<file path="src/rtl/serial_bus_pkg.sv">
// serial_bus_pkg: shared types and constants for the serial-bus arbiter slice
package serial_bus_pkg;
  typedef enum logic [1:0] {IDLE, GRANT, TURN} arb_state_t;
  localparam int NUM_MASTERS = 2;
  localparam int M1_IDX = 0;
  localparam int M2_IDX = 1;
endpackage

</file>
<file path="src/rtl/serial_bus_arbiter_if.sv">
// serial_bus_arbiter_if: request/split/grant bundle; master = requesters and slaves, slave = arbiter
interface serial_bus_arbiter_if #(
  parameter int NUM_SLAVES = 3,
  parameter int SLV_W = (NUM_SLAVES > 1) ? $clog2(NUM_SLAVES) : 1
) ();
  logic [1:0] m_req;
  logic split_req;
  logic [SLV_W-1:0] split_slv_id;
  logic [NUM_SLAVES-1:0] s_split_rdy;
  logic [1:0] m_grant;
  logic [1:0] m_split;
  logic bus_owner;
  logic bus_idle;
  logic hold_timeout;
  modport master (
    output m_req, split_req, split_slv_id, s_split_rdy,
    input m_grant, m_split, bus_owner, bus_idle, hold_timeout
  );
  modport slave (
    input m_req, split_req, split_slv_id, s_split_rdy,
    output m_grant, m_split, bus_owner, bus_idle, hold_timeout
  );
endinterface

</file>
<file path="src/rtl/arb_split_tracker.sv">
// arb_split_tracker: per-master parked flag, splitting-slave tag and latched resume flag
// ports: clock, rst; i_park/i_clr per-master strobes; i_slv_id slave tag; i_s_split_rdy per-slave ready pulses; o_m_split parked vector; o_resumable
module arb_split_tracker import serial_bus_pkg::*; #(
  parameter int NUM_SLAVES = 3,
  parameter int SLV_W = 2
) (
  input  logic clock,
  input  logic rst,
  input  logic [NUM_MASTERS-1:0] i_park,
  input  logic [NUM_MASTERS-1:0] i_clr,
  input  logic [SLV_W-1:0] i_slv_id,
  input  logic [NUM_SLAVES-1:0] i_s_split_rdy,
  output logic [NUM_MASTERS-1:0] o_m_split,
  output logic [NUM_MASTERS-1:0] o_resumable
);
  logic [SLV_W-1:0] r_tag [NUM_MASTERS];
  logic [NUM_MASTERS-1:0] r_split, r_rdy, w_hit;
  always_comb begin
    w_hit = '0;
    for (int i = 0; i < NUM_MASTERS; i++)
      w_hit[i] = r_split[i] && (int'(r_tag[i]) < NUM_SLAVES) && i_s_split_rdy[r_tag[i]];
  end
  always_ff @(posedge clock) begin
    if (rst) begin
      r_split <= '0;
      r_rdy <= '0;
      for (int i = 0; i < NUM_MASTERS; i++) r_tag[i] <= '0;
    end else begin
      r_split <= i_park | (r_split & ~i_clr);
      r_rdy <= ~(i_park | i_clr) & (r_rdy | w_hit);
      for (int i = 0; i < NUM_MASTERS; i++) r_tag[i] <= i_park[i] ? i_slv_id : r_tag[i];
    end
  end
  assign o_m_split = r_split;
  assign o_resumable = r_split & r_rdy;
endmodule

</file>
<file path="src/rtl/serial_bus_arbiter.sv">
// serial_bus_arbiter: two-master bus arbiter with split/resume and hold watchdog
// ports: clock, rst (sync, active high); bus (slave modport): m_req, split_req, split_slv_id, s_split_rdy in; m_grant, m_split, bus_owner, bus_idle, hold_timeout out (registered)
// ARB_ROUND_ROBIN_EN selects round-robin among normal requesters, otherwise fixed M1-first priority
module serial_bus_arbiter import serial_bus_pkg::*; #(
  parameter int NUM_SLAVES = 3,
  parameter int MAX_HOLD = 20000
) (
  input logic clock,
  input logic rst,
  serial_bus_arbiter_if.slave bus
);
  localparam int SLV_W = (NUM_SLAVES > 1) ? $clog2(NUM_SLAVES) : 1;
  localparam int CW = (MAX_HOLD > 0) ? $clog2(MAX_HOLD + 1) : 1;
  arb_state_t r_state;
  logic r_owner, r_to;
  logic [CW-1:0] r_hold_cnt;
  logic [NUM_MASTERS-1:0] r_blk;
  logic [NUM_MASTERS-1:0] w_split, w_resumable, w_norm, w_park, w_clr;
  logic w_any, w_pick, w_win, w_own_req, w_split_ev, w_to, w_grant_ev;
  arb_split_tracker #(.NUM_SLAVES(NUM_SLAVES), .SLV_W(SLV_W)) u_trk (
    .clock(clock),
    .rst(rst),
    .i_park(w_park),
    .i_clr(w_clr),
    .i_slv_id(bus.split_slv_id),
    .i_s_split_rdy(bus.s_split_rdy),
    .o_m_split(w_split),
    .o_resumable(w_resumable)
  );
`ifdef ARB_ROUND_ROBIN_EN
  logic r_ptr;
  always_ff @(posedge clock) r_ptr <= rst ? 1'b0 : (w_grant_ev ? !w_win : r_ptr);
  assign w_pick = (&w_norm) ? r_ptr : w_norm[M2_IDX];
`else
  assign w_pick = !w_norm[M1_IDX];
`endif
  // r_blk keeps a timed-out master out of arbitration until it drops m_req
  always_comb begin
    w_norm = bus.m_req & ~w_split & ~r_blk;
    w_any = |(w_norm | w_resumable);
    w_win = w_resumable[M1_IDX] ? 1'b0 : (w_resumable[M2_IDX] ? 1'b1 : w_pick);
    w_own_req = bus.m_req[r_owner];
    w_split_ev = (r_state == GRANT) && bus.split_req;
    w_to = (MAX_HOLD != 0) && (r_state == GRANT) && !bus.split_req && w_own_req && (int'(r_hold_cnt) + 1 == MAX_HOLD);
    w_grant_ev = (r_state == IDLE) && w_any;
    w_park = w_split_ev ? (2'b01 << r_owner) : 2'b00;
    w_clr = w_grant_ev ? (w_resumable & (2'b01 << w_win)) : 2'b00;
  end
  always_ff @(posedge clock) begin
    if (rst) begin
      r_state <= IDLE;
      r_owner <= 1'b0;
      r_hold_cnt <= '0;
      r_blk <= '0;
      r_to <= 1'b0;
    end else begin
      r_state <= (r_state == IDLE) ? (w_any ? GRANT : IDLE) :
                 (r_state == GRANT) ? ((w_split_ev || !w_own_req || w_to) ? TURN : GRANT) : IDLE;
      r_owner <= w_grant_ev ? w_win : r_owner;
      r_hold_cnt <= (r_state != GRANT) ? '0 : ((r_hold_cnt == CW'(MAX_HOLD)) ? r_hold_cnt : r_hold_cnt + 1'b1);
      r_blk <= (r_blk & bus.m_req) | (w_to ? (2'b01 << r_owner) : 2'b00);
      r_to <= w_to;
    end
  end
  always_ff @(posedge clock) begin
    if (rst) begin
      bus.m_grant <= '0;
      bus.m_split <= '0;
      bus.bus_owner <= 1'b0;
      bus.bus_idle <= 1'b1;
      bus.hold_timeout <= 1'b0;
    end else begin
      bus.m_grant <= (r_state == GRANT) ? (2'b01 << r_owner) : 2'b00;
      bus.m_split <= w_split;
      bus.bus_owner <= r_owner;
      bus.bus_idle <= r_state != GRANT;
      bus.hold_timeout <= r_to;
    end
  end
endmodule

</file>
<file path="src/flat_wrapper.sv">
// flat-port wrapper written by rule: the top's interface ports become plain ports
module serial_bus_arbiter_flat import serial_bus_pkg::*;
#(
  parameter int NUM_SLAVES = 3,
  parameter int MAX_HOLD = 20000
)
  (clock, rst, bus_m_req, bus_split_req, bus_split_slv_id, bus_s_split_rdy, bus_m_grant, bus_m_split, bus_bus_owner, bus_bus_idle, bus_hold_timeout);
  serial_bus_arbiter_if #(.NUM_SLAVES(NUM_SLAVES)) bus_i ();
  input logic clock;
  input logic rst;
  input wire logic [$bits(bus_i.m_req)-1:0] bus_m_req;
  input wire logic [$bits(bus_i.split_req)-1:0] bus_split_req;
  input wire logic [$bits(bus_i.split_slv_id)-1:0] bus_split_slv_id;
  input wire logic [$bits(bus_i.s_split_rdy)-1:0] bus_s_split_rdy;
  output wire logic [$bits(bus_i.m_grant)-1:0] bus_m_grant;
  output wire logic [$bits(bus_i.m_split)-1:0] bus_m_split;
  output wire logic [$bits(bus_i.bus_owner)-1:0] bus_bus_owner;
  output wire logic [$bits(bus_i.bus_idle)-1:0] bus_bus_idle;
  output wire logic [$bits(bus_i.hold_timeout)-1:0] bus_hold_timeout;
  assign bus_i.m_req = bus_m_req;
  assign bus_i.split_req = bus_split_req;
  assign bus_i.split_slv_id = bus_split_slv_id;
  assign bus_i.s_split_rdy = bus_s_split_rdy;
  assign bus_m_grant = bus_i.m_grant;
  assign bus_m_split = bus_i.m_split;
  assign bus_bus_owner = bus_i.bus_owner;
  assign bus_bus_idle = bus_i.bus_idle;
  assign bus_hold_timeout = bus_i.hold_timeout;
  serial_bus_arbiter #(.NUM_SLAVES(NUM_SLAVES), .MAX_HOLD(MAX_HOLD)) u_core (.clock(clock), .rst(rst), .bus(bus_i));
endmodule
</file>
<file path="config.mk">
export PLATFORM = asap7
export DESIGN_NAME = serial_bus_arbiter_flat
export DESIGN_NICKNAME = d
export VERILOG_FILES = /design/src/rtl/serial_bus_pkg.sv /design/src/rtl/serial_bus_arbiter_if.sv /design/src/rtl/arb_split_tracker.sv /design/src/rtl/serial_bus_arbiter.sv /design/src/flat_wrapper.sv
export SDC_FILE = /design/constraint.sdc
export NUM_CORES = 1
export LEC_CHECK = 0
export ABC_AREA = 1
export BUFFER_PORTS_ARGS = -buffer_cell BUFx4_ASAP7_75t_R
export CELL_PAD_IN_SITES_DETAIL_PLACEMENT = 0
export CELL_PAD_IN_SITES_GLOBAL_PLACEMENT = 1
export CORE_ASPECT_RATIO = 0.9
export CORE_UTILIZATION = 40
export CORNER = WC
export DETAILED_ROUTE_END_ITERATION = 10
export GPL_TIMING_DRIVEN = 0
export HOLD_SLACK_MARGIN = 3.0
export MAX_ROUTING_LAYER = M5
export PLACE_DENSITY_LB_ADDON = 0.1
export SLEW_MARGIN = 10
export SYNTH_ARGS = -nofsm -noshare
export SYNTH_HDL_FRONTEND = slang
export SYNTH_SLANG_ARGS = --single-unit
export TNS_END_PERCENT = 30
</file>
<file path="constraint.sdc">
# times in ps, capacitances in fF
create_clock -name clock -period 550 [get_ports clock]
set_input_delay 27.5 -clock clock [delete_from_list [all_inputs] [get_ports clock]]
set_output_delay 27.5 -clock clock [all_outputs]
set_load 1 [all_outputs]
</file>
# Word level (Yosys, flattened, before mapping)
# Memories as Yosys holds them, arrays and structs flattened.
# Index checks and enable logic that the tools add are counted.
# totals
register_bits	32
mem_bits_rw	4
in_bits	10
word_cells	85
n_memories	1
# memory_table
name	words	word_bits	rd	rd_clocked_by_memory_dff	write_ports	line_no	text
u_core.u_trk.r_tag	2	2	2	0	2	arb_split_tracker.sv:16	logic [SLV_W-1:0] r_tag [NUM_MASTERS];
# op_classes
addsub	2
magnitude_cmp	5
eq_ne	4
shift	2
n_mux	22
bitwise	19
n_reduce_logical	18
# ops
operator	count
$eq A32 B16 Y1 const B	1
$mux W2	10
$add A15 B1 Y16 const B	1
$add A15 B1 Y15 const B	1
$eq A15 B15 Y1 const B	1
$and A2 B2 Y2	7
$mux W1	10
$or A2 B2 Y2	5
$logic_and A1 B1 Y1	9
$not A2 Y2	4
$lt A2 B3 Y1 const B	2
$reduce_or A2 Y1	3
$bmux W1 S2	2
$lt A2 B2 Y1 const B	2
$shl A1 B1 Y2 const A	2
$logic_not A1 Y1	3
$eq A2 B1 Y1 const B	1
$logic_not A2 Y1	1
$logic_or A1 B1 Y1	2
$lt A1 B2 Y1 const B	1
$ne A2 B1 Y1 const B	1
$or A1 B1 Y1	2
$not A1 Y1	1

# Logic depth before layout (Yosys ltp)
# Gate-level depths: netlist (run 1).
# depth
depth_word	12
depth_mapped	10
mapped_depth_nobuf	10

# By module
# From an unflattened synthesis (run 1), not the netlist that was laid out.
# unflattened
cells_unflattened	238
hier_area_um2	28.796
# modules_own_cells
module	instances	cells_per_inst	area_per_inst_um2	seq_area_each_um2
serial_bus_arbiter	1	194	23.109	8.165
arb_split_tracker	1	44	5.686	2.333

# Worst setup path after synthesis (run 1)
# OpenSTA, ideal clock, no wires.
# synth_path
path_kind	reg-to-reg
startpoint	register u_core.r_hold_cnt[0]
endpoint	register u_core.r_state[0]
arrival_time_ps	380.9
setup_slack_ps	139.2
stages_incl_launch_ff	10
path_buffers	0
period_less_slack_ps	410.8
path_cell_list	DFFHQNx1 > NOR2x2 > NAND2x2 > NOR2x2 > NAND2x2 > XOR2x1 > NOR3x1 > INVx1 > OAI21x1 > AOI21x1
# synth_via
elab_chain_len	7
# synth_rtl
element	line_no	text
from (decl)	serial_bus_arbiter.sv:16	logic [CW-1:0] r_hold_cnt;
from (signal assigned)	serial_bus_arbiter.sv:60	r_hold_cnt <= (r_state != GRANT) ? '0 : ((r_hold_cnt == CW'(MAX_HOLD)) ? r_hold_cnt : r_hold_cnt + 1'b1);
$add A15 B1 Y16	serial_bus_arbiter.sv:44	w_to = (MAX_HOLD != 0) && (r_state == GRANT) && !bus.split_req && w_own_req && (int'(r_hold_cnt) + 1 == MAX_HO ...
$eq A32 B16 Y1	serial_bus_arbiter.sv:44	
$logic_and A1 B1 Y1	serial_bus_arbiter.sv:44	
$logic_or A1 B1 Y1	serial_bus_arbiter.sv:58	(r_state == GRANT) ? ((w_split_ev || !w_own_req || w_to) ? TURN : GRANT) : IDLE;
$mux W2 (2 in series)	serial_bus_arbiter.sv:58	
$mux W2	serial_bus_arbiter.sv:57	r_state <= (r_state == IDLE) ? (w_any ? GRANT : IDLE) :
to (signal assigned)	serial_bus_arbiter.sv:57	
to (decl)	serial_bus_arbiter.sv:14	arb_state_t r_state;
# No other way between the ends.
# A chain may end at the register's enable or synchronous reset.

# Final worst setup path (run 1)
# Same ends and word-level chain as after synthesis.

==> results of run 1 <==
## power breakdown
group          internal, mW  switching (mW)
combinational       0.00677         0.00669
sequential           0.0637         0.00172
clock                0.0152          0.0203
## cells in the final DEF, fill, tap and decap left out, drive strengths merged
cell type	count
AO22	3
NAND3	4
AO21	6
AND3	17
NAND2	25
AOI211	1
BUF	28
AOI21	5
NOR3	3
DFFHQN	36
AND4	3
OA21	10
AO32	1
AND2	15
NOR2	32
OR4	2
INV	46
XNOR2	1
XOR2	3
OR2	1
OR3	4
OAI21	7
AND5	1
## worst max-delay path, stage by stage (launching register included)
cell	delay, ps
DFFHQNx1	113
NOR2x2	46
NAND2x2	41
NOR2x2	41
NAND2x2	30
XOR2x1	48
NOR3x1	44
INVx1	26
OAI21x1	18
AOI21x1	18
## flip-flops by register name, indices dropped and copies added (netlist names)
signal	cells
u_core.r_hold_cnt	15
u_core.r_blk	2
u_core.bus.m_grant	2
u_core.r_state	2
u_core.u_trk.r_tag	4
u_core.u_trk.o_m_split	2
u_core.r_owner	1
u_core.u_trk.r_rdy	2
u_core.bus.hold_timeout	1
u_core.bus.bus_owner	1
u_core.bus.m_split	2
u_core.bus.bus_idle	1
u_core.r_to	1
## area by class of cell
cell class / instances / area (um^2)
clock inverters: 1 / 0.07290
repair buffers: 19 / 1.852
inverters: 45 / 1.968
multi-input cells: 144 / 14.62
clock buffers: 7 / 0.6415
flip-flops and latches: 36 / 10.50
well taps: 56 / 1.633
fillers: 345 / 33.88
plain buffers: 2 / 0.1458
## layer usage
metal,track usage [%],vias to the layer above
M1,-,761
M2,15.44,917
M3,8.768,60
M6,-,0
M4,1.800,14
M5,1.710,0
M7,-,-
## stage by stage
step                hold WS, ps  total power [mW]
floorplan                 38.95           0.07774
global placement          71.87           0.08176
detailed placement        72.20           0.08165
CTS                       10.12            0.1157
global route              4.601            0.1184
finish                    11.97            0.1147
## worst min path at each step
stage / from / depth (start not counted) / slack, ps / to
floorplan: bus_split_slv_id[0] / 1 / 39 / u_core.u_trk.r_tag[0][2]
global placement: u_core.r_to / 1 / 72 / u_core.bus.hold_timeout
detailed placement: u_core.r_to / 1 / 72 / u_core.bus.hold_timeout
CTS: bus_split_slv_id[1] / 3 / 10 / u_core.u_trk.r_tag[0][3]
global route: bus_split_slv_id[1] / 3 / 5 / u_core.u_trk.r_tag[0][3]
finish: bus_split_slv_id[1] / 3 / 12 / u_core.u_trk.r_tag[0][3]
## logic make-up after synthesis
group                  Yosys count
AO/OA/AOI/OAI                   33
XOR/XNOR                         4
buffers and inverters           47
flip-flops                      36
AND/OR/NAND/NOR                107
==> reports/results.tsv, run 1 <==
stage	metric	value	unit
placement	post-place instance area	30.50	um^2
placement	detailed placement HPWL	352	um
clocking	post-cts sizing count	0	
worst_setup_path	crit end category	flip-flop	
route	Vias per Instance	5.652	
global_route	vias in the first global route	1621	
min_path	HP Class	in -> reg	
logic_synthesis	area share of fa/ha/maj cells after synthesis	0	%
route	antenna-violating nets left	0	
clocking	Post-CTS Setup Inserts	0	
route	Vias	1752	
route	total wire length	450	um
clocking	worst skew pair latency	79	ps
timing	Final setup viols	0	
clocking	CTS tree	built	
clocking	CTS Hold Bufs	3	
logic_synthesis	Synth Register Bits	36	
route	Highest Signal Layer	M5	
clocking	clk slew on worst S/H paths	55	ps
clocking	Num CTS Buffers	5	
worst_setup_path	worst setup path startpoint	u_core.r_hold_cnt[0]	
logic_synthesis	simple logic cell fraction of the synthesized area	37.90	%
logic_synthesis	register area share after synthesis	38.54	%
worst_setup_path	Max FO, Critical Path	5	
timing	final worst setup slack	95.74	ps
timing	RSZ-0062 raised after global routing	no	
timing	Final Skew	9.335	ps
logic_synthesis	Post-synth top cells	INVx1 (45), DFFHQNx1 (36), NOR2x1 (29)	
global_route	GRT Residual Overflow	0	
die	DIE AREA	105.1	um^2
pwr	Peak VDD IR	0.7590	mV
timing	setup TNS	0	ps
logic_synthesis	mean cell area of the mapped netlist	0.1200	um^2
worst_setup_path	Setup crit end	u_core.r_state[0]	
logic_synthesis	Yosys cell types	27	
clocking	htree depth	2	
logic_synthesis	post-synth top area share	38.54	%
timing	Slew Limit Fails	0	
die	I/O pin count	17	
cells_and_area	antenna diode count	0	
worst_setup_path	reg-to-reg critical path endpoint	u_core.r_state[0]	
logic_synthesis	YS warnings	1	
timing	fmax	2201	MHz
die	Die X	10.70	um
timing	Tmin final	454.3	ps
die	Cell Rows	28	
clocking	maximum root-to-sink buffer count	2	
route	DRT iter0 DRCs	31	
timing	worst relative slew slack	58.08	%
logic_synthesis	compound-gate portion of the synthesized area	13.33	%
pwr	P_leak	381.3	nW
cells_and_area	share of cells above drive strength 1	24.41	%
route	Remaining DRCs	0	
route	1st-pass router iterations	2	
clocking	root buffer cell	BUFx2	
cells_and_area	nets	263	
logic_synthesis	main combinational cell family by area after synthesis	simple AND/OR/NAND/NOR gates	
worst_setup_path	Arr. time, crit path	507	ps
worst_setup_path	RR Startpoint	u_core.r_hold_cnt[0]	
cells_and_area	area grow syn2layout	15.42	%
global_route	Tot GR Track Use	7.275	%
route	drt wl/cell	1.452	um
pwr	pwr/cell area	3650	nW/um^2
logic_synthesis	post-synth top area cell	DFFHQNx1	
flow_run	max_cap viols	0	
worst_setup_path	WS Path Type	reg -> reg	
timing	Worst Tran Pin Value	134.1	ps
logic_synthesis	synthesized area	27.24	um^2
logic_synthesis	xor-xnor portion of the synthesized cell area	2.463	%
route	DR WL M3	177	um
logic_synthesis	Synth area leaders	DFFHQNx1 (39%), NOR2x1 (9.3%), NAND2x1 (7.4%)	
placement	Port Buffers	16	
run_status	status	finished, final reports clean	
cells_and_area	post-route cell area	31.43	um^2
global_route	largest net degree at the start of global routing	12	
placement	Final Wtd Congestion	0.5418	
logic_synthesis	Async SR Flop Fraction	0	%
die	Initial Utilization	41.70	%
timing	Final Hold Viols	0	
worst_setup_path	FF-to-FF path depth	9	
route	M4 WL post-DR	28	um
clocking	clk sinks	36	
die	die height	9.827	um
worst_setup_path	critical path data required time	603	ps
logic_synthesis	Syn Nets	237	
placement	placed insts	299	
timing	Final period util	82.59	%
die	CORE AREA	65.32	um^2
placement	dpl ws	110.6	ps
global_route	first-pass GRT wire length	744	um
route	WL M2	233	um
worst_setup_path	Worst R2R Setup Slack	96	ps
worst_setup_path	crit path launch type	flip-flop	
logic_synthesis	Mapped Cells	227	
cells_and_area	fin util	48.13	%
cells_and_area	Non-Filler Instances	310	
logic_synthesis	Main synth FF type	DFFHQNx1	
logic_synthesis	top-count cell post-synth	INVx1	
(Power assumes the default switching activity.)
==> run 2: changes to the inputs <==
==> constraint.sdc (replaced) <==
# times in ps, capacitances in fF
create_clock -name clock -period 365 [get_ports clock]
set_input_delay 18.25 -clock clock [delete_from_list [all_inputs] [get_ports clock]]
set_output_delay 18.25 -clock clock [all_outputs]
set_load 1 [all_outputs]
==> reports/results.tsv, run 2 (same netlist as run 1, synthesis figures left out) <==
stage	metric	value	unit	change
run_status	status	finished, violations left		was finished, final reports clean
run_status	failing checks	negative setup slack		
cells_and_area	fin util	52.30	%	was 48.13%
clocking	maximum root-to-sink buffer count	2		unchanged
clocking	CTS tree	built		unchanged
cells_and_area	Largest Register	u_core.r_hold_cnt		unchanged
placement	post-place instance area	30.50	um^2	unchanged
route	DRT iter0 DRCs	32		was 31
timing	Slew Limit Fails	0		unchanged
route	drt wl/cell	1.424	um	was 1.452 um
pwr	Peak VDD IR	1.298	mV	was 0.7590 mV
timing	Final period util	112.5	%	was 82.59%
min_path	HP Class	in -> reg		unchanged
cells_and_area	commonest non-fill, non-tap cell in the layout	INVx1		unchanged
timing	RSZ-0062 raised after global routing	yes		was no
placement	Final Wtd Congestion	0.5411		was 0.5418
route	Remaining DRCs	0		unchanged
global_route	vias in the first global route	1795		was 1621
flow_run	max_cap viols	0		unchanged
pwr	pwr/cell area	5390	nW/um^2	was 3650 nW/um^2
die	DIE AREA	105.1	um^2	unchanged
pwr	P_leak	443.3	nW	was 381.3 nW
worst_setup_path	Max FO, Critical Path	5		unchanged
timing	Tmin final	410.8	ps	was 454.3 ps
timing	Final setup viols	5		was 0
cells_and_area	Non-Filler Instances	340		was 310
cells_and_area	biggest regs	u_core.r_hold_cnt x15, u_core.u_trk.r_tag x4		unchanged
route	Vias	1889		was 1752
global_route	Tot GR Track Use	7.835	%	was 7.275%
worst_setup_path	WS Path Type	reg -> reg		unchanged
cells_and_area	share of cells above drive strength 1	34.15	%	was 24.41%
global_route	GRT Residual Overflow	0		unchanged
placement	dpl ws	-65.88	ps	was 110.6 ps
clocking	clk sinks	36		unchanged
timing	fmax	2434	MHz	was 2201 MHz
cells_and_area	area grow syn2layout	25.43	%	was 15.42%
die	CORE AREA	65.32	um^2	unchanged
clocking	Num CTS Buffers	5		unchanged
timing	setup TNS	-198.5	ps	was 0 ps
timing	worst relative slew slack	70.07	%	was 58.08%
placement	Port Buffers	16		unchanged
timing	final hold slack	7.489	ps	was 11.97 ps
timing	Final Skew	7.860	ps	was 9.335 ps
cells_and_area	nets	293		was 263
cells_and_area	max reg flops	15		unchanged
die	Initial Utilization	41.70	%	unchanged
global_route	largest net degree at the start of global routing	12		unchanged
die	Die X	10.70	um	unchanged
route	Vias per Instance	5.556		was 5.652
cells_and_area	post-route cell area	34.16	um^2	was 31.43 um^2
worst_setup_path	crit path launch type	flip-flop		unchanged
route	antenna-violating nets left	0		unchanged
die	Cell Rows	28		unchanged
worst_setup_path	crit end category	flip-flop		unchanged
global_route	first-pass GRT wire length	811	um	was 744 um
worst_setup_path	critical path data required time	420	ps	was 603 ps
cells_and_area	antenna diode count	0		unchanged
clocking	clk slew on worst S/H paths	54	ps	was 55 ps
route	1st-pass router iterations	2		unchanged
timing	final worst setup slack	-45.81	ps	was 95.74 ps
die	I/O pin count	17		unchanged
clocking	htree depth	2		unchanged
placement	placed insts	299		unchanged
worst_setup_path	Arr. time, crit path	466	ps	was 507 ps
cells_and_area	commonest cells after routing, fill and taps aside	INVx1 (43), DFFHQNx1 (36), BUFx2 (34)		was INVx1 (45), DFFHQNx1 (36), NOR2x1 (29)
timing	Worst Tran Pin Value	95.77	ps	was 134.1 ps
clocking	worst skew pair latency	79	ps	about the same
placement	detailed placement HPWL	352.4	um	was 352 um
clocking	root buffer cell	BUFx2		unchanged
route	total wire length	484	um	was 450 um
die	die height	9.827	um	unchanged
cells_and_area	FILL cells	363		was 345
pwr	Overall Power	0.1841	mW	was 0.1147 mW
timing	Final Hold Viols	0		unchanged
-- run 2: worst paths after layout --
check | from | end | slack (ps) | cells after the start
min | rst | u_core.bus.hold_timeout | 7 | 3
max reg2reg | u_core.r_hold_cnt[6] | u_core.r_state[0] | -46 | 9
max | u_core.r_hold_cnt[6] | u_core.r_state[0] | -46 | 9
min reg2reg | u_core.r_to | u_core.bus.hold_timeout | 71 | 1
-- run 2: routing by layer --
metal  part of all wire [%]  vias up  routed length, um  track usage, %
M1                        -      821                  -               -
M2                       51     1001                245           16.23
M3                       42       54                201           10.03
M4                      5.6       13                 27           1.917
M5                      2.1        0                 10           1.512
M6                        0        0                  0               -
M7                        0        -                  0               -
-- run 2: layout make-up --
cell class              count  area [um^2]  area share, %
well taps                  56        1.633          4.780
repair buffers             49        4.126          12.08
multi-input cells         144        14.87          43.53
inverters                  45        1.997          5.847
flip-flops and latches     36        10.50          30.73
plain buffers               2       0.1458         0.4268
clock buffers               8       0.8894          2.604
-- run 2: report_power, final --
part	switching (mW)	total, mW	internal (mW)
Combinational	0.0105	0.0218	0.0109
Clock	0.0310	0.0638	0.0328
Sequential	0.00248	0.0985	0.0959
-- run 2: critical path, stage by stage (launching register included) --
cell and delay, ps:
DFFHQNx1 105, NOR2x1 32, NAND2x1 33, NOR2x2 36
NAND2x2 29, XOR2x1 48, NOR3x1 41, INVx1 26
OAI21x1 17, AOI21x1 18
-- run 2: what timing repair did --
| action | 4_1_cts | 5_1_grt |
|---|---|---|
| hold buffers | 6 | 2 |
| setup buffers | 25 | 0 |
| cloned | 0 | 0 |
| hold endpoints to repair | 6 | 2 |
| setup endpoints to repair | 8 | 12 |
| resized for setup | 4 | 2 |
| pin swaps | 12 | 2 |
==> run 3: changes to the inputs <==
--- a/config.mk
+++ b/config.mk
@@ -10,7 +10,7 @@
 export CELL_PAD_IN_SITES_DETAIL_PLACEMENT = 0
 export CELL_PAD_IN_SITES_GLOBAL_PLACEMENT = 1
 export CORE_ASPECT_RATIO = 0.9
-export CORE_UTILIZATION = 40
+export CORE_UTILIZATION = 42
 export CORNER = WC
 export DETAILED_ROUTE_END_ITERATION = 10
 export GPL_TIMING_DRIVEN = 0
==> reports/results.tsv, run 3 (same netlist as run 1, synthesis figures left out) <==
stage	metric	value	unit	change
route	1st-pass router iterations	3		was 2
worst_setup_path	critical path cell sequence	NOR2x1 -> NAND2x1 -> NOR2x2 -> BUFx3 -> AOI21x1 -> NOR2x2 -> INVx1 -> NOR2x1 -> NAND2x1 -> OAI21x1 -> AOI21x1		was NOR2x1 -> NAND2x1 -> NOR2x2 -> NAND2x2 -> XOR2x1 -> NOR3x1 -> INVx1 -> OAI21x1 -> AOI21x1
cells_and_area	area grow syn2layout	22.22	%	was 25.43%
timing	fmax	2437	MHz	was 2434 MHz
pwr	Peak VDD IR	1.462	mV	was 1.298 mV
die	Cell Rows	27		was 28
timing	worst relative slew slack	69.36	%	was 70.07%
global_route	grt M2 use	15.51	%	was 16.23%
worst_setup_path	critical path data required time	423	ps	was 420 ps
clocking	Num CTS Buffers	5		unchanged
die	CORE AREA	61.41	um^2	was 65.32 um^2
cells_and_area	area of the multi-input gates	14.74	um^2	was 14.87 um^2
worst_setup_path	WS Path Type	reg -> reg		unchanged
route	WL M2	227	um	was 245 um
route	M4 WL post-DR	28	um	was 27 um
route	drt wl/cell	1.426	um	was 1.424 um
worst_setup_path	RR Startpoint	u_core.r_hold_cnt[4]		was u_core.r_hold_cnt[6]
worst_setup_path	slowest CP cell	DFFHQNx1		unchanged
cells_and_area	FILL cells	350		was 363
placement	Port Buffers	16		unchanged
cells_and_area	antenna diode count	0		unchanged
cells_and_area	biggest regs	u_core.r_hold_cnt x15, u_core.u_trk.r_tag x4		unchanged
timing	Final Skew	10.22	ps	was 7.860 ps
timing	Final setup viols	5		unchanged
route	DR WL M3	205	um	was 201 um
cells_and_area	fin util	54.20	%	was 52.30%
die	die height	9.639	um	was 9.827 um
worst_setup_path	slowest stage delay, CP	101	ps	was 105 ps
cells_and_area	commonest cells after routing, fill and taps aside	INVx1 (43), DFFHQNx1 (36), NOR2x1 (28), BUFx2 (28), NAND2x1 (22)		was INVx1 (43), DFFHQNx1 (36), BUFx2 (34)
global_route	GR Util M4	1.915	%	was 1.917%
clocking	CTS tree	built		unchanged
timing	final worst setup slack	-45.32	ps	was -45.81 ps
global_route	vias in the first global route	1798		was 1795
worst_setup_path	crit path launch type	flip-flop		unchanged
worst_setup_path	Max FO, Critical Path	5		unchanged
clocking	worst skew pair latency	80	ps	was 79 ps
timing	Worst Tran Pin Value	98.06	ps	was 95.77 ps
route	total wire length	472	um	was 484 um
global_route	GRT Residual Overflow	0		unchanged
global_route	Most Used Layer, Global Route	M2		unchanged
clocking	root buffer cell	BUFx2		unchanged
clocking	htree depth	2		unchanged
cells_and_area	commonest non-fill, non-tap cell in the layout	INVx1		unchanged
clocking	clk slew on worst S/H paths	53	ps	was 54 ps
timing	RSZ-0062 raised after global routing	yes		unchanged
run_status	status	finished, violations left		unchanged
clocking	clk sinks	36		unchanged
die	Die X	10.49	um	was 10.70 um
route	antenna-violating nets left	0		unchanged
timing	Final period util	112.4	%	was 112.5%
worst_setup_path	worst path buffer plus inverter count	2		was 1
flow_run	max_cap viols	0		unchanged
cells_and_area	nets	286		was 293
timing	final hold slack	8.030	ps	was 7.489 ps
clocking	maximum root-to-sink buffer count	2		unchanged
global_route	largest net degree at the start of global routing	12		unchanged
global_route	first-pass GRT wire length	800	um	was 811 um
route	DRT iter0 DRCs	20		was 32
die	Initial Utilization	44.35	%	was 41.70%
route	Remaining DRCs	0		unchanged
timing	Final Hold Viols	0		unchanged
route	Vias per Instance	5.785		was 5.556
pwr	P_leak	425.3	nW	was 443.3 nW
timing	Slew Limit Fails	0		unchanged
cells_and_area	max reg flops	15		unchanged
route	Vias	1915		was 1889
die	DIE AREA	101.1	um^2	was 105.1 um^2
pwr	pwr/cell area	5222	nW/um^2	was 5390 nW/um^2
worst_setup_path	crit end category	flip-flop		unchanged
min_path	HP Class	in -> reg		unchanged
timing	Tmin final	410.3	ps	was 410.8 ps
worst_setup_path	Arr. time, crit path	468	ps	was 466 ps
cells_and_area	share of cells above drive strength 1	32.13	%	was 34.15%
die	I/O pin count	17		unchanged
worst_setup_path	crit-path leading delay family	simple AND/OR/NAND/NOR gates		unchanged
global_route	M3 Use GR	11.41	%	was 10.03%
run_status	failing checks	negative setup slack		unchanged
global_route	Tot GR Track Use	8.200	%	was 7.835%
cells_and_area	Largest Register	u_core.r_hold_cnt		unchanged
cells_and_area	Reg area	10.50	um^2	unchanged
placement	Final Wtd Congestion	0.5563		was 0.5411
min_path	Worst Hold Launch	bus_split_req		was rst
worst_setup_path	worst setup path startpoint	u_core.r_hold_cnt[4]		was u_core.r_hold_cnt[6]
placement	detailed placement HPWL	350.2	um	was 352.4 um
-- run 3: changes by cell type in the layout (fill, tap and decap cells not counted), sizes merged --
cell  previous run  this run
BUF             59        51
INV             45        46
-- run 3: area by class of cell --
| type | count | share of cell area, % |
|---|---|---|
| clock inverters | 1 | 0.2190 |
| multi-input cells | 144 | 44.28 |
| flip-flops and latches | 36 | 31.54 |
| clock buffers | 7 | 1.927 |
| well taps | 54 | 4.731 |
| inverters | 45 | 6.001 |
| repair buffers | 42 | 10.86 |
| plain buffers | 2 | 0.4380 |
-- run 3: path summary, 6_finish.rpt --
path | endpoint | slack (ps) | depth (start not counted)
setup / recovery | u_core.r_state[0] | -45 | 11
hold / removal | u_core.r_state[1] | 8 | 4
setup reg to reg | u_core.r_state[0] | -45 | 11
hold reg to reg | u_core.bus.hold_timeout | 72 | 1
-- run 3: power breakdown --
part | total, mW | internal [mW] | switching, mW
Clock | 0.0537 | 0.0229 | 0.0308
Sequential | 0.0986 | 0.0960 | 0.00252
Combinational | 0.0215 | 0.0108 | 0.0104
-- run 3: layer usage --
| layer | vias up | share of wire (%) |
|---|---|---|
| M7 | - | 0 |
| M6 | 0 | 0 |
| M5 | 0 | 2.3 |
| M4 | 15 | 5.9 |
| M3 | 74 | 43 |
| M2 | 1019 | 48 |
| M1 | 807 | - |
-- run 3: timing repair --
item	CTS	global route
endpoints found under the setup margin	8	11
pin swaps	4	11
gates resized for setup	1	3
endpoints found under the hold margin	8	0
hold buffers	7	0
setup buffers	16	3
-- run 3: metrics by stage --
| step | area, um^2 | std cells | TNS [ps] | total power, mW | worst slack (ps) |
|---|---|---|---|---|---|
| finish | 33.29 | 331 | -198.5 | 0.1738 | -45.32 |
| global route | 33.29 | 331 | -276.1 | 0.1791 | -63.60 |
| CTS | 32.97 | 328 | -201.2 | 0.1754 | -46.70 |
| detailed placement | 30.44 | 297 | -303.4 | 0.1228 | -66.28 |
| global placement | 30.44 | 297 | -315.0 | 0.1228 | -67.32 |
| floorplan | 27.24 | 227 | -160.4 | 0.1170 | -38.74 |
-- run 3: worst min-delay path, delay by kind of cell --
family	cells	cell delay [ps]
buffers and inverters	2	51
AOI/OAI and AO/OA	2	45
